The PDK used here is ASAP7 with modified .lib files: the timing, capacitance and power values were changed, while the .lef, .gds and wire RC files are unchanged. All results below are for the modified .lib, and differ from what the original PDK gives.

### src/rtl/wam_round_scheduler.sv
// wam_round_scheduler: Whac-A-Mole round sequencer.
// Chooses when and where a mole lights, resolves hits, misses and wrong presses,
// keeps score and shrinks on/gap times as the level rises.
// Optional build macro: WAM_STREAK_BONUS_EN (every 4th consecutive hit scores 2).
module wam_round_scheduler #(
   parameter int            TW             = 28,
   parameter logic [TW-1:0] ON_BASE        = TW'(50000000),
   parameter logic [TW-1:0] BTWN_BASE      = TW'(25000000),
   parameter logic [TW-1:0] STEP           = TW'(5000000),
   parameter logic [TW-1:0] MIN_TIME       = TW'(2),
   parameter int            HITS_PER_LEVEL = 4,
   parameter int            MAX_LEVEL      = 7,
   parameter int            MAX_MISSES     = 3
) (
   input  logic          clk,
   input  logic          reset,
   input  logic          start,
   input  logic [3:0]    rand_sel,
   input  logic [8:0]    buttons,
   output logic [8:0]    lights,
   output logic [TW-1:0] light_on,
   output logic [TW-1:0] light_between,
   output logic [7:0]    score,
   output logic [1:0]    misses,
   output logic [2:0]    level,
   output logic          game_over
);

   localparam int HW = $clog2(HITS_PER_LEVEL + 1);

   typedef enum logic [2:0] {IDLE, GAP, LIT, RESOLVE, OVER} state_t;

   state_t        state;
   logic [TW-1:0] timer;
   logic [HW-1:0] hits_in_level;
   logic [8:0]    btn_q;
   logic          got_hit;     // outcome of the LIT phase, consumed in RESOLVE

   logic [8:0]    press;
   logic [1:0]    inc;
   logic [8:0]    sum9;
   logic [7:0]    score_n;
   logic [1:0]    misses_n;
   logic [HW-1:0] hits_n;
   logic [TW-1:0] on_dec;
   logic [TW-1:0] btwn_dec;

`ifdef WAM_STREAK_BONUS_EN
   logic [1:0]    streak;
`endif

   // Shrink a time by STEP, floored at MIN_TIME; compare first so nothing wraps.
   function automatic logic [TW-1:0] shrink(input logic [TW-1:0] t);
      logic [TW-1:0] r;
      if (t <= STEP)                r = MIN_TIME;
      else if ((t - STEP) < MIN_TIME) r = MIN_TIME;
      else                          r = t - STEP;
      return r;
   endfunction

   // Press edges and the candidate RESOLVE updates.
   always_comb begin
      press = buttons & ~btn_q;
      inc   = 2'd1;
`ifdef WAM_STREAK_BONUS_EN
      if (streak == 2'd3) inc = 2'd2;
`endif
      sum9     = {1'b0, score} + {7'd0, inc};
      score_n  = score;
      if (got_hit) score_n = (sum9 > 9'd255) ? 8'd255 : sum9[7:0];
      misses_n = got_hit ? misses : misses + 2'd1;
      hits_n   = got_hit ? hits_in_level + HW'(1) : hits_in_level;
      on_dec   = shrink(light_on);
      btwn_dec = shrink(light_between);
   end

   // Round sequencer: all outputs are registered here.
   always_ff @(posedge clk) begin
      if (!reset) begin
         state         <= IDLE;
         timer         <= '0;
         hits_in_level <= '0;
         btn_q         <= '0;
         got_hit       <= 1'b0;
         lights        <= '0;
         light_on      <= ON_BASE;
         light_between <= BTWN_BASE;
         score         <= '0;
         misses        <= '0;
         level         <= '0;
         game_over     <= 1'b0;
`ifdef WAM_STREAK_BONUS_EN
         streak        <= '0;
`endif
      end else begin
         btn_q <= buttons;
         case (state)
            IDLE: begin
               if (start) begin
                  state <= GAP;
                  timer <= light_between - TW'(1);
               end
            end
            GAP: begin
               if (timer != '0) begin
                  timer <= timer - TW'(1);
               end else if (rand_sel <= 4'd8) begin
                  state  <= LIT;
                  lights <= 9'd1 << rand_sel;
                  timer  <= light_on - TW'(1);
               end
            end
            LIT: begin
               // A correct press wins over a simultaneous wrong one.
               if ((press != '0) || (timer == '0)) begin
                  got_hit <= |(press & lights);
                  lights  <= '0;
                  state   <= RESOLVE;
               end else begin
                  timer <= timer - TW'(1);
               end
            end
            RESOLVE: begin
               score  <= score_n;
               misses <= misses_n;
`ifdef WAM_STREAK_BONUS_EN
               if (got_hit) streak <= (streak == 2'd3) ? 2'd0 : streak + 2'd1;
               else         streak <= 2'd0;
`endif
               if (misses_n == 2'(MAX_MISSES)) begin
                  state         <= OVER;
                  game_over     <= 1'b1;
                  hits_in_level <= hits_n;
               end else begin
                  state <= GAP;
                  if ((hits_n == HW'(HITS_PER_LEVEL)) && (level < 3'(MAX_LEVEL))) begin
                     level         <= level + 3'd1;
                     hits_in_level <= '0;
                     light_on      <= on_dec;
                     light_between <= btwn_dec;
                     timer         <= btwn_dec - TW'(1);
                  end else begin
                     hits_in_level <= (level == 3'(MAX_LEVEL)) ? '0 : hits_n;
                     timer         <= light_between - TW'(1);
                  end
               end
            end
            OVER: begin
               lights    <= '0;
               game_over <= 1'b1;
               if (start) begin
                  score         <= '0;
                  misses        <= '0;
                  level         <= '0;
                  hits_in_level <= '0;
                  light_on      <= ON_BASE;
                  light_between <= BTWN_BASE;
                  game_over     <= 1'b0;
                  timer         <= BTWN_BASE - TW'(1);
                  state         <= GAP;
`ifdef WAM_STREAK_BONUS_EN
                  streak        <= '0;
`endif
               end
            end
            default: state <= IDLE;
         endcase
      end
   end

endmodule

### config.mk
export PLATFORM = asap7
export DESIGN_NAME = wam_round_scheduler
export DESIGN_NICKNAME = d
export VERILOG_FILES = /design/src/rtl/wam_round_scheduler.sv
export SDC_FILE = /design/constraint.sdc
export NUM_CORES = 1
export LEC_CHECK = 0
export BC_NLDM_LIB_FILES = /design/modified/asap7sc7p5t_AO_RVT_FF_nldm_211120.lib /design/modified/asap7sc7p5t_INVBUF_RVT_FF_nldm_220122.lib /design/modified/asap7sc7p5t_OA_RVT_FF_nldm_211120.lib /design/modified/asap7sc7p5t_SIMPLE_RVT_FF_nldm_211120.lib /design/modified/asap7sc7p5t_SEQ_RVT_FF_nldm_220123.lib
export BUFFER_PORTS_ARGS = -buffer_cell BUFx2_ASAP7_75t_R
export CORE_MARGIN = 1.5
export CORE_UTILIZATION = 66
export CORNER = BC
export DETAILED_ROUTE_END_ITERATION = 8
export PLACE_DENSITY = 0.89
export SYNTH_ARGS = -nofsm -noshare
export SYNTH_HDL_FRONTEND = slang
export SYNTH_SLANG_ARGS = --single-unit
export TNS_END_PERCENT = 10
### constraint.sdc
# times in ps, capacitances in fF
create_clock -name clk -period 770 [get_ports clk]
set_input_delay 38.5 -clock clk [delete_from_list [all_inputs] [get_ports clk]]
set_output_delay 38.5 -clock clk [all_outputs]
set_load 5 [all_outputs]
### asap7_excerpts/config.mk
# From asap7/config.mk (excerpt)
# The design's config.mk overrides what is set with ?=.
export DONT_USE_CELLS          = *x1p*_ASAP7* *xp*_ASAP7*
export DONT_USE_CELLS          += SDF* ICG*
export IO_PLACER_H             ?= M4
export IO_PLACER_V             ?= M5
export MIN_ROUTING_LAYER       ?= M2
export MIN_CLK_ROUTING_LAYER   ?= M4
export MAX_ROUTING_LAYER       ?= M7
### asap7_excerpts/tech.lef
# From asap7/lef/asap7_tech_1x_201209.lef (excerpt)
LAYER M1
  TYPE ROUTING ;
  DIRECTION VERTICAL ;
  PITCH 0.036 ;
  WIDTH 0.018 ;
END M1
LAYER M2
  TYPE ROUTING ;
  DIRECTION HORIZONTAL ;
  WIDTH 0.018 ;
  PITCH 0.045 0.036 ;
END M2
LAYER M3
  TYPE ROUTING ;
  DIRECTION VERTICAL ;
  PITCH 0.036 ;
  WIDTH 0.018 ;
END M3
LAYER M4
  TYPE ROUTING ;
  DIRECTION HORIZONTAL ;
  PITCH 0.048 ;
  WIDTH 0.024 ;
END M4
LAYER M5
  TYPE ROUTING ;
  DIRECTION VERTICAL ;
  PITCH 0.048 ;
  WIDTH 0.024 ;
END M5
LAYER M6
  TYPE ROUTING ;
  DIRECTION HORIZONTAL ;
  PITCH 0.064 ;
  WIDTH 0.032 ;
END M6
LAYER M7
  TYPE ROUTING ;
  DIRECTION VERTICAL ;
  PITCH 0.064 ;
  WIDTH 0.032 ;
  TYPE ROUTING ;
  DIRECTION VERTICAL ;
END M7
# From asap7/lef/asap7sc7p5t_28_R_1x_220121a.lef (excerpt)
SITE asap7sc7p5t
  CLASS CORE ;
  SIZE 0.054 BY 0.270 ;
END asap7sc7p5t
### asap7_excerpts/setRC.tcl
# From asap7/setRC.tcl (excerpt)
# kohm/um and fF/um, for estimates until the routed wires are extracted.
set_layer_rc -layer M2 -resistance 4.62311E-02 -capacitance 1.84542E-01
set_layer_rc -layer M3 -resistance 3.63251E-02 -capacitance 1.53955E-01
set_layer_rc -layer M4 -resistance 2.03083E-02 -capacitance 1.89434E-01
set_layer_rc -layer M5 -resistance 1.93005E-02 -capacitance 1.71593E-01
set_layer_rc -layer M6 -resistance 1.18619E-02 -capacitance 1.76146E-01
set_layer_rc -layer M7 -resistance 1.25311E-02 -capacitance 1.47030E-01
set_wire_rc -signal -resistance 3.23151E-02 -capacitance 1.73323E-01
set_wire_rc -clock -resistance 5.13971E-02 -capacitance 1.44549E-01
### asap7_excerpts/modified/cells.lib
/* Modified .lib (not the original ASAP7 values) */
/* Excerpt of the modified library that the flow read. It holds, for a selection of cell families,
   the type with the most instances after synthesis of the first run. It also covers part of the
   worst setup path after synthesis of the first run. Some of that path's arcs have their delay
   table, with only the index points near the path's slews and loads. Of an arc's conditions, only
   those that set its delay on the path are kept. The other tables are samples, cut to their first
   index points. Units and nominal conditions, the same in each file, are given once. Other cells,
   attributes and tables are omitted. */
/* /design/modified/asap7sc7p5t_AO_RVT_FF_nldm_211120.lib (modified) */
library (asap7sc7p5t_AO_RVT_FF_nldm_211120) {
  delay_model : table_lookup;
  capacitive_load_unit (1,ff);
  leakage_power_unit : "1pW";
  time_unit : "1ps";
  voltage_unit : "1V";
  input_threshold_pct_fall : 50;
  input_threshold_pct_rise : 50;
  nom_voltage : 0.77;
  output_threshold_pct_fall : 50;
  output_threshold_pct_rise : 50;
  slew_lower_threshold_pct_fall : 10;
  slew_lower_threshold_pct_rise : 10;
  slew_upper_threshold_pct_fall : 90;
  slew_upper_threshold_pct_rise : 90;
  lu_table_template (delay_template_7x7_x1) {
    variable_1 : input_net_transition;
    variable_2 : total_output_net_capacitance;
  }
  cell (AO21x1_ASAP7_75t_R) {
    area : 0.08748;
    leakage_power () {
      value : 100.879;
    }
    pin (Y) {
      direction : output;
      function : "(A1 * A2) + (B)";
      timing () {
        related_pin : "A2";
        timing_sense : positive_unate;
        timing_type : combinational;
        cell_fall (delay_template_7x7_x1) {
          index_1 ("5, 10, 20");
          index_2 ("0.72, 1.44");
          values ( \
            "16.7654, 19.457", \
            "18.4696, 21.1508", \
            "21.6887, 24.4075" \
          );
        }
      }
    }
    pin (A1) {
      direction : input;
      capacitance : 0.626208;
      rise_capacitance : 0.626208;
      fall_capacitance : 0.617713;
    }
    pin (A2) {
      direction : input;
      capacitance : 0.640515;
      rise_capacitance : 0.640515;
      fall_capacitance : 0.640341;
    }
    pin (B) {
      direction : input;
      capacitance : 0.640808;
      rise_capacitance : 0.633086;
      fall_capacitance : 0.640808;
    }
  }
}
/* /design/modified/asap7sc7p5t_INVBUF_RVT_FF_nldm_220122.lib (modified) */
library (asap7sc7p5t_INVBUF_RVT_FF_nldm_211120) {
  lu_table_template (delay_template_7x7_x1) {
    variable_1 : input_net_transition;
    variable_2 : total_output_net_capacitance;
  }
  cell (BUFx2_ASAP7_75t_R) {
    area : 0.0729;
    leakage_power () {
      value : 64.3642;
    }
    pin (Y) {
      direction : output;
      function : "A";
    }
    pin (A) {
      direction : input;
      capacitance : 0.455863;
      rise_capacitance : 0.455863;
      fall_capacitance : 0.455598;
    }
  }
  cell (BUFx3_ASAP7_75t_R) {
    area : 0.08748;
    pin (Y) {
      direction : output;
      function : "A";
      timing () {
        related_pin : "A";
        timing_sense : positive_unate;
        timing_type : combinational;
        cell_rise (delay_template_7x7_x1) {
          index_1 ("5, 10, 20");
          index_2 ("2.88, 5.76, 11.52");
          values ( \
            "13.2707, 16.1685, 21.4832", \
            "14.7776, 17.6644, 22.9715", \
            "17.495, 20.3944, 25.6585" \
          );
        }
      }
    }
    pin (A) {
      direction : input;
      capacitance : 0.547875;
      rise_capacitance : 0.547759;
      fall_capacitance : 0.547875;
    }
  }
  cell (INVx1_ASAP7_75t_R) {
    area : 0.04374;
    leakage_power () {
      value : 40.7702;
    }
    pin (Y) {
      direction : output;
      function : "!A";
      timing () {
        related_pin : "A";
        timing_sense : negative_unate;
        timing_type : combinational;
        cell_rise (delay_template_7x7_x1) {
          index_1 ("5, 10");
          index_2 ("0.72, 1.44, 2.88");
          values ( \
            "5.71435, 7.88715, 12.1418", \
            "7.34051, 9.73738, 13.9729" \
          );
        }
      }
    }
    pin (A) {
      direction : input;
      capacitance : 0.546973;
      rise_capacitance : 0.546942;
      fall_capacitance : 0.546973;
    }
  }
}
/* /design/modified/asap7sc7p5t_OA_RVT_FF_nldm_211120.lib (modified) */
library (asap7sc7p5t_OA_RVT_FF_nldm_211120) {
  lu_table_template (delay_template_7x7_x1) {
    variable_1 : input_net_transition;
    variable_2 : total_output_net_capacitance;
  }
  power_lut_template (power_template_7x7_x1) {
    variable_1 : input_transition_time;
    variable_2 : total_output_net_capacitance;
  }
  cell (OA211x2_ASAP7_75t_R) {
    area : 0.11664;
    pin (Y) {
      direction : output;
      function : "(A1 * B * C) + (A2 * B * C)";
      timing () {
        related_pin : "A2";
        timing_sense : positive_unate;
        timing_type : combinational;
        cell_fall (delay_template_7x7_x1) {
          index_1 ("5, 10");
          index_2 ("1.44, 2.88");
          values ( \
            "25.6012, 28.818", \
            "27.0911, 30.2951" \
          );
        }
      }
    }
    pin (A1) {
      direction : input;
      capacitance : 0.616929;
      rise_capacitance : 0.611768;
      fall_capacitance : 0.616929;
    }
    pin (A2) {
      direction : input;
      capacitance : 0.650278;
      rise_capacitance : 0.649876;
      fall_capacitance : 0.650278;
    }
    pin (B) {
      direction : input;
      capacitance : 0.498199;
      rise_capacitance : 0.498199;
      fall_capacitance : 0.490532;
    }
    pin (C) {
      direction : input;
      capacitance : 0.509878;
      rise_capacitance : 0.509878;
      fall_capacitance : 0.500622;
    }
  }
  cell (OA21x2_ASAP7_75t_R) {
    area : 0.10206;
    leakage_power () {
      value : 93.5305;
    }
    pin (Y) {
      direction : output;
      function : "(A1 * B) + (A2 * B)";
      internal_power () {
        related_pin : "B";
        when : "(!A1 * A2)";
        rise_power (power_template_7x7_x1) {
          index_1 ("5, 10");
          index_2 ("1.44, 2.88");
          values ( \
            "0.218889, 0.229019", \
            "0.212941, 0.222399" \
          );
        }
      }
    }
    pin (A1) {
      direction : input;
      capacitance : 0.704927;
      rise_capacitance : 0.695537;
      fall_capacitance : 0.704927;
    }
    pin (A2) {
      direction : input;
      capacitance : 0.739279;
      rise_capacitance : 0.739279;
      fall_capacitance : 0.7392;
    }
    pin (B) {
      direction : input;
      capacitance : 0.725406;
      rise_capacitance : 0.725406;
      fall_capacitance : 0.717347;
    }
  }
}
/* /design/modified/asap7sc7p5t_SIMPLE_RVT_FF_nldm_211120.lib (modified) */
library (asap7sc7p5t_SIMPLE_RVT_FF_nldm_250407) {
  lu_table_template (delay_template_7x7) {
    variable_1 : input_net_transition;
    variable_2 : total_output_net_capacitance;
  }
  power_lut_template (power_template_7x7) {
    variable_1 : input_transition_time;
    variable_2 : total_output_net_capacitance;
  }
  cell (AND3x1_ASAP7_75t_R) {
    area : 0.08748;
    cell_leakage_power : 67.7064;
    leakage_power () {
      value : 67.7064;
    }
    pin (Y) {
      direction : output;
      function : "(A * B * C)";
      timing () {
        related_pin : "C";
        timing_sense : positive_unate;
        timing_type : combinational;
        cell_rise (delay_template_7x7) {
          index_1 ("20, 40");
          index_2 ("1.44, 2.88");
          values ( \
            "28.0951, 33.9017", \
            "30.4351, 36.3403" \
          );
        }
      }
    }
    pin (A) {
      direction : input;
      capacitance : 0.56839;
      rise_capacitance : 0.567607;
      fall_capacitance : 0.56839;
    }
    pin (B) {
      direction : input;
      capacitance : 0.532829;
      rise_capacitance : 0.532829;
      fall_capacitance : 0.52311;
    }
    pin (C) {
      direction : input;
      capacitance : 0.561513;
      rise_capacitance : 0.561513;
      fall_capacitance : 0.551126;
    }
  }
  cell (NAND2x1_ASAP7_75t_R) {
    area : 0.08748;
    cell_leakage_power : 97.8506;
    leakage_power () {
      value : 97.8506;
    }
    pin (Y) {
      direction : output;
      function : "(!A) + (!B)";
      timing () {
        related_pin : "A";
        timing_sense : negative_unate;
        timing_type : combinational;
        cell_rise (delay_template_7x7) {
          index_1 ("5, 10, 20");
          index_2 ("0.72, 1.44");
          values ( \
            "7.13454, 8.97662", \
            "8.64246, 10.4955", \
            "11.3108, 13.5156" \
          );
        }
      }
    }
    pin (A) {
      direction : input;
      capacitance : 1.08977;
      rise_capacitance : 1.08977;
      fall_capacitance : 1.05576;
    }
    pin (B) {
      direction : input;
      capacitance : 1.09136;
      rise_capacitance : 1.08973;
      fall_capacitance : 1.09136;
    }
  }
  cell (NOR2x1_ASAP7_75t_R) {
    area : 0.08748;
    cell_leakage_power : 36.2396;
    leakage_power () {
      value : 36.2396;
    }
    pin (Y) {
      direction : output;
      function : "(!A * !B)";
      timing () {
        related_pin : "A";
        timing_sense : negative_unate;
        timing_type : combinational;
        cell_rise (delay_template_7x7) {
          index_1 ("5, 10");
          index_2 ("0.72, 1.44");
          values ( \
            "9.6102, 12.2858", \
            "11.3364, 14.0974" \
          );
        }
      }
    }
    pin (A) {
      direction : input;
      capacitance : 1.11123;
      rise_capacitance : 1.07381;
      fall_capacitance : 1.11123;
    }
    pin (B) {
      direction : input;
      capacitance : 1.12627;
      rise_capacitance : 1.12627;
      fall_capacitance : 1.12427;
    }
  }
  cell (OR3x1_ASAP7_75t_R) {
    area : 0.08748;
    cell_leakage_power : 78.6312;
    leakage_power () {
      value : 78.6312;
    }
    pin (Y) {
      direction : output;
      function : "(A) + (B) + (C)";
      timing () {
        related_pin : "A";
        timing_sense : positive_unate;
        timing_type : combinational;
        cell_rise (delay_template_7x7) {
          index_1 ("5, 10");
          index_2 ("0.72, 1.44, 2.88");
          values ( \
            "13.081, 15.8066, 20.9152", \
            "14.9238, 17.6528, 22.7712" \
          );
        }
      }
    }
    pin (A) {
      direction : input;
      capacitance : 0.522956;
      rise_capacitance : 0.522956;
      fall_capacitance : 0.521974;
    }
    pin (B) {
      direction : input;
      capacitance : 0.49055;
      rise_capacitance : 0.481168;
      fall_capacitance : 0.49055;
    }
    pin (C) {
      direction : input;
      capacitance : 0.517014;
      rise_capacitance : 0.50653;
      fall_capacitance : 0.517014;
    }
  }
  cell (TIELOx1_ASAP7_75t_R) {
    area : 0.04374;
    cell_leakage_power : 1.16273;
    leakage_power () {
      value : 1.16273;
    }
    pin (L) {
      direction : output;
      function : "0";
    }
  }
  cell (XNOR2x2_ASAP7_75t_R) {
    area : 0.16038;
    cell_leakage_power : 213.024;
    leakage_power () {
      value : 213.024;
    }
    pin (Y) {
      direction : output;
      function : "(A * B) + (!A * !B)";
      timing () {
        related_pin : "B";
        timing_sense : negative_unate;
        timing_type : combinational;
        when : "!A";
        cell_fall (delay_template_7x7) {
          index_1 ("5, 10");
          index_2 ("1.44, 2.88");
          values ( \
            "38.3136, 42.3613", \
            "40.1858, 44.2255" \
          );
        }
      }
      internal_power () {
        related_pin : "B";
        rise_power (power_template_7x7) {
          index_1 ("5, 10");
          index_2 ("1.44, 2.88");
          values ( \
            "1.02501, 1.04118", \
            "1.01522, 1.03042" \
          );
        }
      }
    }
    pin (A) {
      direction : input;
      capacitance : 0.952371;
      rise_capacitance : 0.94673;
      fall_capacitance : 0.952371;
    }
    pin (B) {
      direction : input;
      capacitance : 0.892619;
      rise_capacitance : 0.892619;
      fall_capacitance : 0.808031;
    }
  }
}
/* /design/modified/asap7sc7p5t_SEQ_RVT_FF_nldm_220123.lib (modified) */
library (asap7sc7p5t_SEQ_RVT_FF_nldm_220123) {
  lu_table_template (delay_template_7x7) {
    variable_1 : input_net_transition;
    variable_2 : total_output_net_capacitance;
  }
  power_lut_template (passive_power_template_7x1) {
    variable_1 : input_transition_time;
  }
  cell (DFFHQNx1_ASAP7_75t_R) {
    area : 0.2916;
    leakage_power () {
      value : 173.303;
    }
    pin (QN) {
      direction : output;
      function : "IQN";
      timing () {
        related_pin : "CLK";
        timing_sense : non_unate;
        timing_type : rising_edge;
        cell_rise (delay_template_7x7) {
          index_1 ("5, 10, 20");
          index_2 ("0.72, 1.44, 2.88");
          values ( \
            "30.3794, 33.3776, 38.2796", \
            "31.795, 34.7574, 39.665", \
            "34.1025, 37.1025, 42.0036" \
          );
        }
      }
    }
    pin (CLK) {
      direction : input;
      capacitance : 0.52201;
      rise_capacitance : 0.517449;
      fall_capacitance : 0.52201;
      internal_power () {
        when : "(!D * !QN)";
        fall_power (passive_power_template_7x1) {
          index_1 ("5, 10");
          values ( \
            "0.496358, 0.492351" \
          );
        }
      }
    }
    pin (D) {
      direction : input;
      capacitance : 0.62135;
      rise_capacitance : 0.62135;
      fall_capacitance : 0.619256;
    }
    ff (IQN,IQNN) {
      clocked_on : "CLK";
      next_state : "!D";
    }
  }
}
(results with the modified .lib)
# ---- Use of the excerpt's cells after synthesis of the first run
# cell_type n total_area_um2
set synth_cells_by_type {}
lappend synth_cells_by_type {DFFHQNx1 118 34.409}
lappend synth_cells_by_type {INVx1 109 4.768}
lappend synth_cells_by_type {BUFx2 95 6.926}
lappend synth_cells_by_type {AND3x1 91 7.961}
lappend synth_cells_by_type {AO21x1 83 7.261}
lappend synth_cells_by_type {OA21x2 81 8.267}
lappend synth_cells_by_type {XNOR2x2 78 12.510}
lappend synth_cells_by_type {NAND2x1 77 6.736}
lappend synth_cells_by_type {OA211x2 47 5.482}
lappend synth_cells_by_type {NOR2x1 47 4.112}
lappend synth_cells_by_type {OR3x1 44 3.849}
lappend synth_cells_by_type {BUFx3 5 0.437}
lappend synth_cells_by_type {TIELOx1 1 0.044}
lappend synth_cells_by_type {{types not in the excerpt (33)} 346 40.839}
lappend synth_cells_by_type {total 1222 143.598}

# ---- Slew, load and delay along the worst setup path after synthesis of the first run
# No wires, ideal clock.
dict set report synth_launch {
  kind {register -> register}
  launch_clk_at_ps 0.0
}
# cell_type pins edges input_transition_ps output_load_fF cell_delay_ps
set synth_arcs {}
lappend synth_arcs {DFFHQNx1 {CLK to QN} {rise to rise} 0.0 0.55 28.2}
lappend synth_arcs {BUFx3 {A to Y} {rise to rise} 10.3 4.19 16.2}
lappend synth_arcs {AND4x2 {B to Y} {rise to rise} 11.7 4.27 41.9}
lappend synth_arcs {AND4x2 {C to Y} {rise to rise} 27.1 4.58 46.2}
lappend synth_arcs {AND5x2 {D to Y} {rise to rise} 28.3 3.02 45.5}
lappend synth_arcs {AND5x1 {E to Y} {rise to rise} 22.1 3.12 49.1}
lappend synth_arcs {AND3x1 {C to Y} {rise to rise} 33.8 1.90 31.6}
lappend synth_arcs {AND2x2 {B to Y} {rise to rise} 21.1 0.89 23.3}
lappend synth_arcs {XNOR2x2 {B to Y} {rise to fall} 9.3 1.22 39.3}
lappend synth_arcs {AO21x1 {A2 to Y} {fall to fall} 12.8 0.63 19.0}
lappend synth_arcs {OA31x2 {B1 to Y} {fall to fall} 8.6 0.65 21.5}
lappend synth_arcs {OA211x2 {A2 to Y} {fall to fall} 8.8 0.62 24.9}
dict set report synth_capture {
  arrival_ps 386.7
  required_ps 760.1
  path_slack_ps 373.3
}

(results with the modified .lib)
==> flow_summary.ini, run 1 <==
[floorplan]
die_w_um = 17.8
num_io_pins = 95
die_h_um = 17.8
floorplan.initialDensity_pct = 67.1
rows = 54
dieArea_um2 = 315
coreArea_um2 = 214

[yosys]
synth.avg_cell_area_um2 = 0.118
synth_comb_area_leader = simple AND/OR/NAND/NOR gates
ys_warn_count = 1
synth-compound-area-share_pct = 28.2
yosys_register_bits = 118
netlist_area_um2 = 144
synth_fa_ha_area_share_pct = 0
async_flop_share_pct = 0
seq_area_frac_synth_pct = 24.0
ys.flop_type = DFFHQNx1
synth_cells = 1222
synth_xor_area_share_pct = 9.31
synthSimpleGateAreaFrac_pct = 29.0
yosys.cell_types.count = 46

[sta]
setup_viol = 0
fin_worst_skew_ps = 9.28
worst_slew_pin_slew_ps = 169
setup_ws_ps = 261
rsz0062_at_grt = false
slew_viol_final = 0
final.period_utilization_pct = 66.2
setup-tns-final_ps = 0
fmax_ghz = 1.96
max_slew_margin_pct = 47.3
finalCriticalPeriod_ps = 509
hold_viol = 0

[placement]
io_buffers = 89
placedCellCount = 1319
gp_congestion = 0.595
hpwl_mm = 2.50
dp_slack_ps = 271

[min_path]
hp-class = input port to flop
hold_start = buttons[1]

[grt]
overflow = 0
grt_first_pass_wirelength_mm = 5.30
grt_usage_pct = 12.7
grt_max_degree = 56
first_global_vias = 10200

[routing]
wl_m4_um = 504
via_per_inst = 8.59
drc = 0
wl_m2_mm = 1.14
post_drt_wl_per_cell_um = 2.49
dr.pass1.iters = 4
dr_total_vias = 11700
final_antenna_net_count = 0
drt-initial-drc-count = 381
m3_length_mm = 1.69
wirelength_mm = 3.39

[setup_path]
cp-start-kind = flop
slowest_stage = AND5x1
slowest_delay_ps = 76
crit_required_ps = 824
critical_path_class = flop to flop
startpoint = light_between[6]
path_max_fanout = 13
worst_setup_path_end_kind = flop
worstPathCellList = AO211x2 > OR4x1 > AO221x1 > NAND3x1 > AND3x1 > AND5x1 > OR5x1 > NOR3x1 > OR3x1 > AO32x1
rr_startpoint = light_between[6]
arrival_ps = 563

[pwr]
leakagePower_nw = 115
powerDensity_mw_per_mm2 = 6420
ir_drop_mv = 2.94

[layout]
fin_util_pct = 70.6
regArea_um2 = 34.4
nFillCells = 1147
final_layout_size_suffix_gt1_share_pct = 37.7
area_growth_syn_to_layout_pct = 5.24
nets = 1255
multi_input_area_um2 = 95.6
fin_cells = 1359
antenna_cells = 0

[clocking]
clk_latency_ps = 63
clock_sinks = 118
cts_setup_buffers = 0
path_clk_slew_ps = 12
h-tree-depth = 4
cts_tree = done
cts_hold_buf = 7
post_cts_resized = 0
cts_made_buffers = 17
cts-root-buf = BUFx4
cts.path.max_buffers = 2

[run_status]
status = finished clean

[flow_run]
maxCapViolCount = 0
-- where the power goes --
part           leakage (nW)  switching (W)  internal (W)  total [W]
clock network          3.89       0.000113      0.000127   0.000239
registers              21.1      0.0000463      0.000195   0.000242
logic                  89.9       0.000272      0.000216   0.000488
total                   115       0.000431      0.000538   0.000970
-- kinds of logic (layout without fill, tap and decap cells) --
family / count (synthesis) / after routing
buffers and inverters: 220 / 245
flip-flops: 118 / 118
XOR/XNOR: 83 / 83
AO/OA/AOI/OAI: 353 / 353
other: 1 / 5
AND/OR/NAND/NOR: 447 / 447
-- worst max-delay path: cells and delay by family, from the launching register on --
kind             cells  cell delay, ps
flip-flops           1              57
AO/OA/AOI/OAI        3             116
AND/OR/NAND/NOR      7             321
-- through the flow --
step | power, W | hold slack [ps] | area [um^2]
3_3_place_gp | 0.000718 | 43.9 | 145
6_report | 0.000970 | 10.7 | 151
3_5_place_dp | 0.000722 | 44.3 | 145
5_1_grt | 0.000995 | 9.66 | 151
2_1_floorplan | 0.000683 | 42.6 | 144
4_1_cts | 0.000961 | 0.0984 | 151
-- final timing paths --
| check | end | cells past startpoint | slack, ps |
|---|---|---|---|
| max reg2reg | timer[19] | 10 | 261 |
| max | timer[19] | 10 | 261 |
| min | btn_q[1] | 3 | 11 |
| min reg2reg | light_on[20] | 1 | 44 |
-- layer usage --
| metal | global-route usage [%] | vias up | part of all wire [%] |
|---|---|---|---|
| M6 | 0 | 0 | 0 |
| M1 | - | 4348 | - |
| M2 | 29.8 | 6152 | 34 |
| M7 | 0 | - | 0 |
| M3 | 26.0 | 1068 | 50 |
| M4 | 3.72 | 100 | 15 |
| M5 | 1.73 | 2 | 1.6 |
-- cell usage after synthesis, drive strengths merged, types with 2 or more instances --
cell type | instances | area, um^2
AND2 | 91 | 8.02
AND3 | 91 | 7.96
AND4 | 33 | 3.41
AND5 | 20 | 2.68
AO21 | 84 | 7.36
AO211 | 3 | 0.700
AO22 | 14 | 1.84
AO221 | 31 | 4.52
AO31 | 3 | 0.700
AO32 | 19 | 2.22
AO33 | 4 | 0.583
AOI21 | 20 | 2.33
AOI211 | 7 | 1.22
BUF | 109 | 8.68
DFFHQN | 118 | 34.4
INV | 111 | 4.90
NAND2 | 77 | 6.74
NAND3 | 4 | 0.642
NOR2 | 48 | 4.26
NOR3 | 4 | 0.642
OA21 | 81 | 8.27
OA211 | 47 | 5.48
OA31 | 4 | 0.875
OAI21 | 32 | 3.73
OR2 | 15 | 1.31
OR3 | 44 | 3.85
OR4 | 10 | 1.02
OR5 | 10 | 1.17
XNOR2 | 81 | 13.0
XOR2 | 2 | 0.335
-- layout by cell type, fill, tap and decap left out, types with 77 or more instances in the layout --
cell      instances
AND2x2           90
DFFHQNx1        118
AND3x1           91
NAND2x1          77
OA21x2           81
AO21x1           83
BUFx2            98
XNOR2x2          78
INVx1           109
-- final cells by class --
cell class                      count  area share (%)
Clock buffer                       17            2.23
Clock inverter                     14            1.27
Tap cell                          108            2.08
Sequential cell                   118            22.8
Tie cell                            5           0.145
Inverter                          111            3.24
Multi-Input combinational cell    883            63.2
Timing Repair Buffer              103            5.02
-- sequential cells by signal (all words and copies together) (netlist names), 3 cells and up --
| register | cells |
|---|---|
| timer | 28 |
| level | 3 |
| hits_in_level | 3 |
| light_between | 28 |
| lights | 9 |
| score | 8 |
| light_on | 23 |
| btn_q | 9 |
| state | 3 |
Note: power is estimated with default switching activity, not from simulation.
==> run 2, diff against run 1 <==
--- a/config.mk
+++ b/config.mk
@@ -8,10 +8,10 @@
 export BC_NLDM_LIB_FILES = /design/modified/asap7sc7p5t_AO_RVT_FF_nldm_211120.lib /design/modified/asap7sc7p5t_INVBUF_RVT_FF_nldm_220122.lib /design/modified/asap7sc7p5t_OA_RVT_FF_nldm_211120.lib /design/modified/asap7sc7p5t_SIMPLE_RVT_FF_nldm_211120.lib /design/modified/asap7sc7p5t_SEQ_RVT_FF_nldm_220123.lib
 export BUFFER_PORTS_ARGS = -buffer_cell BUFx2_ASAP7_75t_R
 export CORE_MARGIN = 1.5
-export CORE_UTILIZATION = 66
+export CORE_UTILIZATION = 61
 export CORNER = BC
 export DETAILED_ROUTE_END_ITERATION = 8
-export PLACE_DENSITY = 0.89
+export PLACE_DENSITY = 0.83
 export SYNTH_ARGS = -nofsm -noshare
 export SYNTH_HDL_FRONTEND = slang
 export SYNTH_SLANG_ARGS = --single-unit
==> constraint.sdc (replaced) <==
# times in ps, capacitances in fF
create_clock -name clk -period 520 [get_ports clk]
set_input_delay 26 -clock clk [delete_from_list [all_inputs] [get_ports clk]]
set_output_delay 26 -clock clk [all_outputs]
set_load 5 [all_outputs]
(results with the modified .lib)
==> run 2 against run 1 <==
  * Flip-flop and latch count unchanged
  * Worst hold slack got worse by 4.6 ps
  * Critical path type unchanged
  * Via count down 0.18%
  * Clock skew shrank 4.7 ps
  * Non-clock buffer count grew 19
  * Worst setup slack lost 210 ps
  * Sequential share of layout area is 0.27 points lower
  * Design area up 1.2%
  * Total power up 50%
  * Fmax up 7.6%
  * Critical path depth up 1
==> flow_summary.ini, run 2 (same netlist as run 1, synthesis figures left out) <==
[sta]
whs_ps = 6.12
fin_worst_skew_ps = 4.58
worst_slew_pin_slew_ps = 135
setup_viol = 0
rsz0062_at_grt = false
final.period_utilization_pct = 91.0
fmax_ghz = 2.11
hold_viol = 0
max_slew_margin_pct = 57.8
setup-tns-final_ps = 0
finalCriticalPeriod_ps = 473
slew_viol_final = 0

[grt]
grt_max_degree = 73
overflow = 0
first_global_vias = 10100
grt_first_pass_wirelength_mm = 5.27
grt_usage_pct = 11.8

[placement]
gp_congestion = 0.593
io_buffers = 89
hpwl_mm = 2.55

[min_path]
hp-class = input port to flop

[pwr]
ir_drop_mv = 4.85
powerDensity_mw_per_mm2 = 9490
leakagePower_nw = 116
power.total_w = 0.00145

[routing]
wirelength_mm = 3.42
post_drt_wl_per_cell_um = 2.47
dr.pass1.iters = 4
dr_total_vias = 11600
drt-initial-drc-count = 374
drc = 0
final_antenna_net_count = 0
via_per_inst = 8.43

[setup_path]
arrival_ps = 523
path_max_fanout = 26
crit_required_ps = 569
cp-start-kind = flop
worst_setup_path_end_kind = flop
r2r_slack_ps = 47
critical_path_class = flop to flop

[layout]
nets = 1274
nFillCells = 1180
most-common-layout-cells = DFFHQNx1, INVx1, BUFx2
final_layout_size_suffix_gt1_share_pct = 38.6
antenna_cells = 0
largest_registers = light_between: 28 flops, timer: 28 flops, light_on: 23 flops
area_growth_syn_to_layout_pct = 6.51
layout_commonest_cell = DFFHQNx1

[flow_run]
maxCapViolCount = 0

[floorplan]
floorplan.initialDensity_pct = 62.1
die_w_um = 18.3
dieArea_um2 = 336
die_h_um = 18.3
num_io_pins = 95
rows = 56
coreArea_um2 = 231

[clocking]
h-tree-depth = 4
path_clk_slew_ps = 12
cts_made_buffers = 17
cts.path.max_buffers = 2
cts-root-buf = BUFx4
clock_sinks = 118
cts_setup_buffers = 0
cts_hold_buf = 18
post_cts_resized = 0
clk_latency_ps = 59
cts_tree = done

[run_status]
status = finished clean
-- run 2: changes by cell type in the layout (fill, tap and decap cells not counted) --
cell,change
INVx5,+2
INVx6,-2
INVx1,+1
BUFx2,+9
BUFx6f,+3
INVx3,-1
BUFx3,+7
INVx4,-1
INVx8,+1
-- run 2: stage by stage --
step                      area (um^2)  setup slack (ps)  instances  utilization [%]
final                             153              46.8       1382             66.2
after floorplan                   144               123       1226                -
after CTS                         153              54.0       1382             66.2
after global routing              153              37.6       1382             66.2
after global placement            146              61.1       1333             63.3
after detailed placement          146              54.3       1333             63.3
-- run 2: power breakdown --
part / leakage (nW) / switching, W / internal (W) / total, W
clock network: 3.89 / 0.000168 / 0.000187 / 0.000355
logic: 91.2 / 0.000411 / 0.000331 / 0.000742
registers: 21.1 / 0.0000652 / 0.000289 / 0.000355
total: 116 / 0.000644 / 0.000807 / 0.00145
-- run 2: path summary, 6_finish.rpt --
path                                  startpoint            to  cells after the start
worst max-delay path            light_between[9]     timer[26]                     11
worst min-delay path                 rand_sel[1]     lights[2]                      3
worst max register to register  light_between[9]     timer[26]                     11
worst min register to register      light_on[20]  light_on[20]                      1
-- run 2: metal layers --
layer	global-route usage [%]	up-vias	routed length [um]	part of all wire [%]
M1	-	4385	-	-
M2	27.8	6159	1170	34
M3	24.0	988	1660	49
M4	3.68	111	502	15
M5	1.90	6	68	2.0
M6	0	0	6	0.18
M7	0	-	0	0
-- run 2: worst max-delay path: stages, from the launching register on --
cell and delay, ps:
DFFHQNx1 53, AO211x2 36, OR4x1 61, AO221x1 56, NAND3x1 45, AND2x4 44, BUFx3 34, OA31x2 38
OR3x1 23, OA31x2 25, OA31x2 22, OA211x2 22
-- run 2: area by class of cell --
| class | instances | area [um^2] | share of cell area, % |
|---|---|---|---|
| Clock buffer | 17 | 3.37 | 2.20 |
| Clock inverter | 14 | 1.92 | 1.26 |
| Inverter | 111 | 4.90 | 3.20 |
| Multi-Input combinational cell | 883 | 95.6 | 62.5 |
| Sequential cell | 118 | 34.4 | 22.5 |
| Tap cell | 112 | 3.27 | 2.14 |
| Tie cell | 5 | 0.219 | 0.143 |
| Timing Repair Buffer | 122 | 9.29 | 6.07 |
==> run 3, diff against run 2 <==
--- a/config.mk
+++ b/config.mk
@@ -11,6 +11,7 @@
 export CORE_UTILIZATION = 61
 export CORNER = BC
 export DETAILED_ROUTE_END_ITERATION = 8
+export GPL_TIMING_DRIVEN = 0
 export PLACE_DENSITY = 0.83
 export SYNTH_ARGS = -nofsm -noshare
 export SYNTH_HDL_FRONTEND = slang
==> constraint.sdc (replaced) <==
# times in ps, capacitances in fF
create_clock -name clk -period 470 [get_ports clk]
set_input_delay 23.5 -clock clk [delete_from_list [all_inputs] [get_ports clk]]
set_output_delay 23.5 -clock clk [all_outputs]
set_load 5 [all_outputs]
(results with the modified .lib)
==> run 3 against run 2 <==
  * Non-clock buffer count is 92 higher
  * Largest power group unchanged
  * Fmax is 11% higher
  * Flip-flop and latch count unchanged
  * Combinational power grew 21%
==> flow_summary.ini, run 3 (same netlist as run 1, synthesis figures left out) <==
[sta]
max_slew_margin_pct = 70.1
slew_viol_final = 0
fmax_ghz = 2.34
worst_slew_pin_slew_ps = 95.6
rsz0062_at_grt = false
setup_viol = 0
hold_viol = 0
finalCriticalPeriod_ps = 427
final.period_utilization_pct = 90.9
setup-tns-final_ps = 0
fin_worst_skew_ps = 4.42

[layout]
most-common-layout-cells = BUFx2, DFFHQNx1, INVx1
layout_commonest_cell = BUFx2
antenna_cells = 0
largest_registers = light_between: 28 flops, timer: 28 flops, light_on: 23 flops
nFillCells = 1225
area_growth_syn_to_layout_pct = 11.4
nets = 1366
final_layout_size_suffix_gt1_share_pct = 42.8
stdcell_area_um2 = 160

[floorplan]
num_io_pins = 95
coreArea_um2 = 231
rows = 56
die_w_um = 18.3
floorplan.initialDensity_pct = 62.1
die_h_um = 18.3
dieArea_um2 = 336

[grt]
overflow = 0
grt_first_pass_wirelength_mm = 5.79
grt_max_degree = 17
first_global_vias = 10800
grt_usage_pct = 13.4

[pwr]
powerDensity_mw_per_mm2 = 10300
leakagePower_nw = 122
ir_drop_mv = 4.75

[setup_path]
r2r_slack_ps = 43
arrival_ps = 481
path_max_fanout = 7
cp-start-kind = flop
worst_setup_path_end_kind = flop
r2r_cells = 10
rr_startpoint = light_between[2]
critical_path_class = flop to flop
r2r_end = timer[26]
crit_required_ps = 524

[routing]
drt-initial-drc-count = 363
via_per_inst = 8.35
post_drt_wl_per_cell_um = 2.61
wirelength_mm = 3.84
wl_m4_um = 552
wl_m2_mm = 1.28
m3_length_mm = 1.86
final_antenna_net_count = 0
dr.pass1.iters = 4
drc = 0
dr_total_vias = 12300

[clocking]
cts_made_buffers = 17
cts.path.max_buffers = 2
clk_latency_ps = 59
h-tree-depth = 4
cts_tree = done
path_clk_slew_ps = 13
clock_sinks = 118
cts_setup_buffers = 0
cts-root-buf = BUFx4

[min_path]
hold_depth = 3
whs_endpoint = lights[6]
hold_start = rand_sel[1]
hp-class = input port to flop

[placement]
hpwl_mm = 2.96
gp_congestion = 0.624
io_buffers = 87
dpl_cell_area_um2 = 153

[run_status]
status = finished clean

[flow_run]
maxCapViolCount = 0
run 3: changes by cell type in the layout (fill, tap and decap cells not counted):
cell / change
BUFx6f: +6
INVx1: -1
BUFx2: +93
INVx3: +3
INVx4: -2
BUFx3: -7
run 3: area by class of cell:
type	count	area [um^2]	area share, %
repair buffers	105	7.65	4.78
well taps	112	3.27	2.04
plain buffers	109	8.68	5.42
clock inverters	14	1.92	1.20
multi-input cells	883	95.6	59.7
inverters	111	4.90	3.06
clock buffers	17	3.37	2.11
tie cells	5	0.219	0.137
flip-flops and latches	118	34.4	21.5
run 3: worst max path at each step:
stage                     start   endpoint  slack [ps]  cells after the start
2_1_floorplan  light_between[4]  timer[26]          73                     11
3_3_place_gp   light_between[2]  timer[26]          48                     10
3_5_place_dp   light_between[2]  timer[26]          46                     10
4_1_cts        light_between[2]  timer[26]          49                     10
5_1_grt        light_between[2]  timer[26]          40                     10
6_report       light_between[2]  timer[26]          43                     10
run 3: through the flow:
step	hold WS [ps]	setup WS (ps)	instances	power [W]	util, %
finish	2.77	43.0	1474	0.00165	69.2
global route	1.35	39.8	1474	0.00170	69.2
CTS	2.53	48.6	1474	0.00164	69.2
detailed placement	45.6	46.1	1425	0.00124	66.4
global placement	44.1	47.8	1425	0.00123	66.4
floorplan	31.0	73.3	1226	0.00112	-
run 3: per-layer routing:
layer / GRT usage (%) / share of wire [%]
M7: 0 / 0
M6: 0.0724 / 0.16
M5: 3.54 / 3.6
M4: 3.86 / 14
M3: 27.2 / 49
M2: 30.2 / 33
run 3: where the power goes:
| group | internal, W | leakage [nW] | switching, W |
|---|---|---|---|
| Sequential | 0.000320 | 21.1 | 0.0000443 |
| Clock | 0.000207 | 3.89 | 0.000189 |
| Combinational | 0.000386 | 97.4 | 0.000508 |
run 3: worst max-delay path, cell delays in order, from the launching register on:
cell and delay [ps]:
DFFHQNx1 47, AND4x2 48, AND4x2 50, AND5x2 48
AND5x1 54, AND3x1 34, AND2x2 24, XNOR2x2 43
AO21x1 21, OA31x2 24, OA211x2 26
run 3: timing repair:
item                                    in CTS  in global routing
endpoints found under the setup margin       0                  0
hold buffers                                18                  0
resized for setup                            0                  0
hold endpoints to repair                     9                  0
